--- src/rtl/serial_paralelo.sv ---
// Serial-to-parallel receiver for the 32f link: aligns on the comma,
// locks after LOCK_COUNT aligned commas, then emits each byte.
// Ports: clk_32f, reset (sync, active-low), data_in (serial, MSB first)
//        data_out[7:0], valid_out, byte_strobe, active.
module serial_paralelo #(
  parameter logic [7:0] COMMA      = 8'hBC,
  parameter int         LOCK_COUNT = 4
) (
  input  logic       clk_32f,
  input  logic       reset,
  input  logic       data_in,
  output logic [7:0] data_out,
  output logic       valid_out,
  output logic       byte_strobe,
  output logic       active
);

  localparam logic [3:0] LOCK_N = 4'(LOCK_COUNT);

  typedef enum logic [1:0] {
    SEARCH,
    ALIGN,
    LOCKED
  } state_t;

  state_t     state;
  state_t     state_n;
  logic [7:0] sr;
  logic [7:0] word;
  logic [2:0] bit_cnt;
  logic [2:0] bit_cnt_n;
  logic [3:0] comma_cnt;
  logic [3:0] comma_cnt_n;
  logic [7:0] data_n;
  logic       valid_n;
  logic       strobe_n;
  logic       is_comma;
  logic       boundary;

  assign word     = {sr[6:0], data_in};
  assign is_comma = (word == COMMA);
  assign boundary = (bit_cnt == 3'd7);

  always_comb begin
    state_n     = state;
    bit_cnt_n   = bit_cnt + 3'd1;
    comma_cnt_n = comma_cnt;
    data_n      = data_out;
    valid_n     = valid_out;
    strobe_n    = 1'b0;
    unique case (state)
      SEARCH: begin
        // Hunt at every bit offset; a match fixes the byte phase.
        bit_cnt_n = 3'd0;
        if (is_comma) begin
          comma_cnt_n = 4'd1;
          state_n     = (LOCK_N == 4'd1) ? LOCKED : ALIGN;
        end
      end
      ALIGN: begin
        if (boundary) begin
          if (is_comma) begin
            comma_cnt_n = comma_cnt + 4'd1;
            if (comma_cnt + 4'd1 == LOCK_N)
              state_n = LOCKED;
          end else begin
            comma_cnt_n = 4'd0;
            state_n     = SEARCH;
          end
        end
      end
      LOCKED: begin
        if (boundary) begin
          strobe_n = 1'b1;
          if (is_comma) begin
            valid_n = 1'b0;
          end else begin
            data_n  = word;
            valid_n = 1'b1;
          end
        end
      end
      default: begin
        state_n = SEARCH;
      end
    endcase
  end

  always_ff @(posedge clk_32f) begin
    if (!reset) begin
      state       <= SEARCH;
      sr          <= '0;
      bit_cnt     <= '0;
      comma_cnt   <= '0;
      data_out    <= '0;
      valid_out   <= 1'b0;
      byte_strobe <= 1'b0;
      active      <= 1'b0;
    end else begin
      state       <= state_n;
      sr          <= word;
      bit_cnt     <= bit_cnt_n;
      comma_cnt   <= comma_cnt_n;
      data_out    <= data_n;
      valid_out   <= valid_n;
      byte_strobe <= strobe_n;
      active      <= (state_n == LOCKED);
    end
  end

endmodule

--- config.mk ---
export PLATFORM = ihp-sg13g2
export DESIGN_NAME = serial_paralelo
export DESIGN_NICKNAME = d
export VERILOG_FILES = /design/src/rtl/serial_paralelo.sv
export SDC_FILE = /design/constraint.sdc
export NUM_CORES = 1
export LEC_CHECK = 0
export BUFFER_PORTS_ARGS = -buffer_cell sg13g2_buf_2
export CORE_UTILIZATION = 45
export DETAILED_ROUTE_END_ITERATION = 16
export GPL_TIMING_DRIVEN = 0
export PLACE_DENSITY = 0.68
export SYNTH_ARGS = -nofsm -noshare
export SYNTH_HDL_FRONTEND = slang
export SYNTH_SLANG_ARGS = --single-unit
--- constraint.sdc ---
create_clock -name clk_32f -period 2.3 [get_ports clk_32f]
set_clock_uncertainty 0.05 [all_clocks]
set_input_delay 0.115 -clock clk_32f [delete_from_list [all_inputs] [get_ports clk_32f]]
set_output_delay 0.115 -clock clk_32f [all_outputs]
set_load 0.02 [all_outputs]
# Yosys cells after proc, flatten, opt, wreduce, memory -nomap -nowiden

Cells that the tools add are included.

Add/subtract/negate cells: 2
Equal/unequal tests: 8
Multiplexer cells: 11
Bitwise logic cells: 2
Reductions and logical operators: 7

Operators by type and width:

| operator                                            | count |
|---|---|
| 2-to-1 mux 4 bit                                    | 3 |
| equality test 8 bit, second input constant          | 1 |
| 2-to-1 mux 2 bit                                    | 4 |
| one-hot mux 4 bit (2 select lines)                  | 1 |
| one-hot mux 2 bit (3 select lines)                  | 1 |
| AND reduction 3 bit                                 | 2 |
| adder 4 x 1 -> 4 bit, second input constant         | 1 |
| equality test 2 bit, second input constant          | 2 |
| equality test 4 x 3 -> 1 bit, second input constant | 1 |
| inequality test 2 bit, second input constant        | 2 |
| AND reduction 2 bit                                 | 2 |
| adder 3 x 1 -> 3 bit, second input constant         | 1 |
| equality test 3 bit, second input constant          | 1 |
| equality test 2 x 1 -> 1 bit, second input constant | 1 |
| logical NOT 2 bit                                   | 1 |
| 2-to-1 mux 1 bit                                    | 2 |
| inverter 1 bit                                      | 2 |
| nonzero test 2 bit                                  | 1 |
| OR reduction 2 bit                                  | 1 |

Bits in registers: 27
Word-level logic and storage cells: 38

# Logic depth before layout (Yosys ltp)

Word-level depth: 7
Mapped depth: 6
Gate-level depth less buffers: 4

# Worst setup path after synthesis

Ideal clock, no wire load.

Path kind: reg2reg
From: register sr[4]
To: register comma_cnt[0]
Library setup time: 0.118 ns
Arrival: 0.839 ns
Setup slack: 1.292 ns
Stages on the path, launching flop included: 6
Clock period less this slack: 1.008 ns
Cells stage by stage: dfrbpq_1 -> nand4_1 -> or3_1 -> buf_4 -> o21ai_1 -> and3_1

Word-level cells in the longest chain between the ends: 4

RTL lines:

| item                               | RTL line | source |
|---|---|---|
| start, declared                    | 28       | `logic [7:0] sr;` |
| start signal, assigned             | 101      | `sr <= word;` |
| equality test 8 bit *              | 41       | `assign is_comma = (word == COMMA);` |
| 2-to-1 mux 4 bit                   | 62       | `if (is_comma) begin` |
| 2-to-1 mux 4 bit                   | 61       | `if (boundary) begin` |
| one-hot mux 4 bit (2 select lines) | 51       | `unique case (state)` |
| end signal, assigned               | 103      | `comma_cnt <= comma_cnt_n;` |
| end, declared                      | 32       | `logic [3:0] comma_cnt;` |

Every way passes the cells marked *; elsewhere a longest branch is shown, timed or not. The select of a mux whose other input is x is not followed.
A chain may end at the register's enable or synchronous reset.

# Worst setup path in the final report

From: register sr[3]
To: register data_out[6]

Word-level cells in the longest chain between the ends: 3

RTL lines:

| item                          | RTL line | source |
|---|---|---|
| equality test 8 bit           | 41       |  |
| inverter 1 bit (no line)      | n/a      |  |
| AND reduction 3 bit (no line) | n/a      |  |
| end signal, assigned          | 104      | `data_out <= data_n;` |
| end, declared                 | 12       | `output logic [7:0] data_out,` |

No other way between the ends.

==> impl_metrics.ini <==
[layout]
antenna_cells = 0
drive_gt1_share_pct = 16.57
area_delta_synth_final_pct = 19.35
postLayoutCellArea_mm2 = 0.002674
multi_input_area_um2 = 856.4
fin_nets = 178
regArea_mm2 = 0.001274
fill_cells = 275

[cts]
cts_tree = done
cts.sinks = 26
postCtsSetupBuffers = 0
cts_buffers = 5
cts-htree-levels = 2
insertion_delay_ns = 0.20
clk_pin_slew_ns = 0.05
cts_root_buf = buf_4
hold_buffers = 0
ctsLongestPathBuffers = 2
cts_repair_resize_count = 0

[worst_hold_path]
whs_endpoint = sr[0]
hp-class = in -> reg
hold-path-cell-count = 2
min_from = data_in

[worst_setup_path]
end_kind = register
critPathLaunch = sr[3]
required_ns = 2.32
critPathKind = reg -> reg
rr_endpoint = data_out[6]
reg2reg_depth = 6
cp_max_fo = 8
timing.rr.start = sr[3]
start_kind = register
arrival_ns = 1.36
rrSetupSlack_ns = 0.96

[yosys]
synth_comb_area_leader = simple AND/OR/NAND/NOR gates
syn-instance-count = 123
synth_compound_area_share_pct = 13.68
yosysUniqueCellTypes = 32
synthMuxAreaShare_pct = 0
ys_top_cells_by_area = dfrbpq_1 57%, o21ai_1 5.3%, a21oi_1 4.9%
synthesis.area_mm2 = 0.002241
synthFlopType = dfrbpq_1
synth-xor-area-share_pct = 1.296
syn_avg_cell_area_um2 = 18.22
ys_ff_latch = 26
yosysSeqAreaShare_pct = 56.84
yosysTopAreaCellShare_pct = 56.84
yosysTopAreaCell = dfrbpq_1
synthSimpleGateAreaFrac_pct = 23.24
yosysWarnings = 1

[place]
place_area_mm2 = 0.002591
routabilityCongestion = 0.4355
place_ws_ns = 0.9928
portBuffers = 13
place_hpwl_um = 2655

[global_routing]
grt-ovfl-total = 0
grt_start_max_net_pins = 9
grt_pass1_wl_um = 5760
grt_antenna_before_repair = 0
grtUsageTotal_pct = 4.778
grt_pass1_vias = 954

[timing]
fin_ws_ns = 0.9579
max_freq_mhz = 745.1
slew_headroom_pct = 90.93
min_period_over_period_pct = 58.35
rsz0062_at_grt = no
tns_ns = 0
tightest_slew_ns = 0.2275
hold_violations = 0
setup_viol = 0
period_needed_ns = 1.342
drv_fanout = 0
maxSlewViolCount = 0

[power_and_ir_drop]
p_clk_share_pct = 22.4
power_switching_mw = 0.1096
seq_power_share_pct = 75.9
p_leak_nw = 138.6
p_comb_share_pct = 1.7
p_sw_share_pct = 13.57
ir_drop_uv = 4026
power_density_mw_per_mm2 = 302.1
internal-power_mw = 0.6981

[routing]
drcViolationCount = 0
vias_per_cell = 5.223
drtIter0Drc = 19
vias = 914
wire_per_inst_um = 19.89
drtPass1Iterations = 3
routed_wl_um = 3480
metal2_length_um = 2006
wl_metal3_um = 1450
route.metal4.wl_um = 23
ant_nets = 0

[die]
io_pins = 14
initial_utilization_pct = 46.99
rows = 18
coreArea_mm2 = 0.004768
fp.dieW_um = 105.6
nWellTaps = 0
dieArea_mm2 = 0.01114
die_height_um = 105.6

[job]
maxCapViolCount = 0

[outcome]
status = complete, no violations
==> registers in the layout (all words and copies together) (netlist names) <==
| name | count |
|---|---|
| data_out | 8 |
| sr | 7 |
| comma_cnt | 4 |
| bit_cnt | 3 |
| active | 1 |
| byte_strobe | 1 |
| state | 1 |
| valid_out | 1 |
==> area by class of cell <==
type,instances,area share (%)
plain buffers,8,3.460
clock buffers,5,2.714
clock inverters,2,0.4071
inverters,2,0.4071
multi-input cells,86,32.02
flip-flops and latches,26,47.63
tie cells,26,7.056
repair buffers,20,6.309
==> routing by layer <==
metal | track usage, % | part of all wire [%]
Metal5 | 0 | 0
Metal4 | 0 | 0.66
Metal3 | 7.219 | 42
Metal2 | 12.57 | 58
==> Yosys cell counts (all sizes together) (3+ instances only) <==
master and n:
o21ai 13, nor3 3, and2 8, buf 8, nand2b 3, a21oi 14, dfrbpq 26, nand2 10
nor2 7, nand3b 3, nor4 3, nand3 7
==> power groups by stage <==
| stage | clock network, mW | logic (mW) | registers (mW) |
|---|---|---|---|
| 3_3_place_gp | 0 | 0.0124 | 0.622 |
| 5_1_grt | 0.209 | 0.0159 | 0.612 |
| 6_report | 0.181 | 0.0140 | 0.613 |
| 4_1_cts | 0.189 | 0.0134 | 0.613 |
| 2_1_floorplan | 0 | 0.00917 | 0.621 |
| 3_5_place_dp | 0 | 0.0134 | 0.622 |
==> how the worst max path moves through the flow <==
| stage | to | cells past startpoint |
|---|---|---|
| floorplan | comma_cnt[0] | 5 |
| global placement | comma_cnt[0] | 5 |
| detailed placement | data_out[1] | 6 |
| CTS | data_out[1] | 6 |
| global route | data_out[1] | 6 |
| finish | data_out[6] | 6 |
==> worst max-delay path, stage by stage, from the launching register on <==
cell and delay, ns:
dfrbpq_1 0.22, nand4_1 0.24, nor3_2 0.21, buf_8 0.12, buf_1 0.18, o21ai_1 0.12
a21oi_1 0.08
==> placed cells by master (no fill, tap or decap) <==
cell type and instances:
nor2b_1 1, nor4_1 1, a221oi_1 1, nand4_1 1
buf_1 10, or4_1 1, nand2_1 10, a21o_1 2
nand3_1 7, nand3b_1 3, dfrbpq_1 26, or3_1 2
a21oi_1 12, nor2_2 1, nor2_1 6, buf_8 1
buf_4 7, nor3_1 2, inv_1 4, o21ai_1 13
xnor2_1 1, tiehi 26, nand2b_1 3, and3_1 2
xor2_1 1, a22oi_1 1, nor3_2 1, buf_2 15
and2_1 8, a21oi_2 2, nor4_2 2, or2_1 2
==> stage by stage <==
stage / util (%) / std cells / hold WS [ns] / power (mW)
after floorplan: - / 148 / 0.1515 / 0.6304
after global placement: 53.27 / 161 / 0.2236 / 0.6340
after detailed placement: 54.34 / 168 / 0.2270 / 0.6349
after CTS: 56.09 / 175 / 0.02241 / 0.8147
after global routing: 56.09 / 175 / 0.01127 / 0.8369
final: 56.09 / 175 / 0.02832 / 0.8078
==> logic make-up (layout without fill, tap and decap cells) <==
group                  Yosys count  count (layout)
other                            1              26
AO/OA/AOI/OAI                   31              31
buffers and inverters           10              37
flip-flops                      26              26
AND/OR/NAND/NOR                 53              53
XOR/XNOR                         2               2
(Power assumes the default switching activity.)
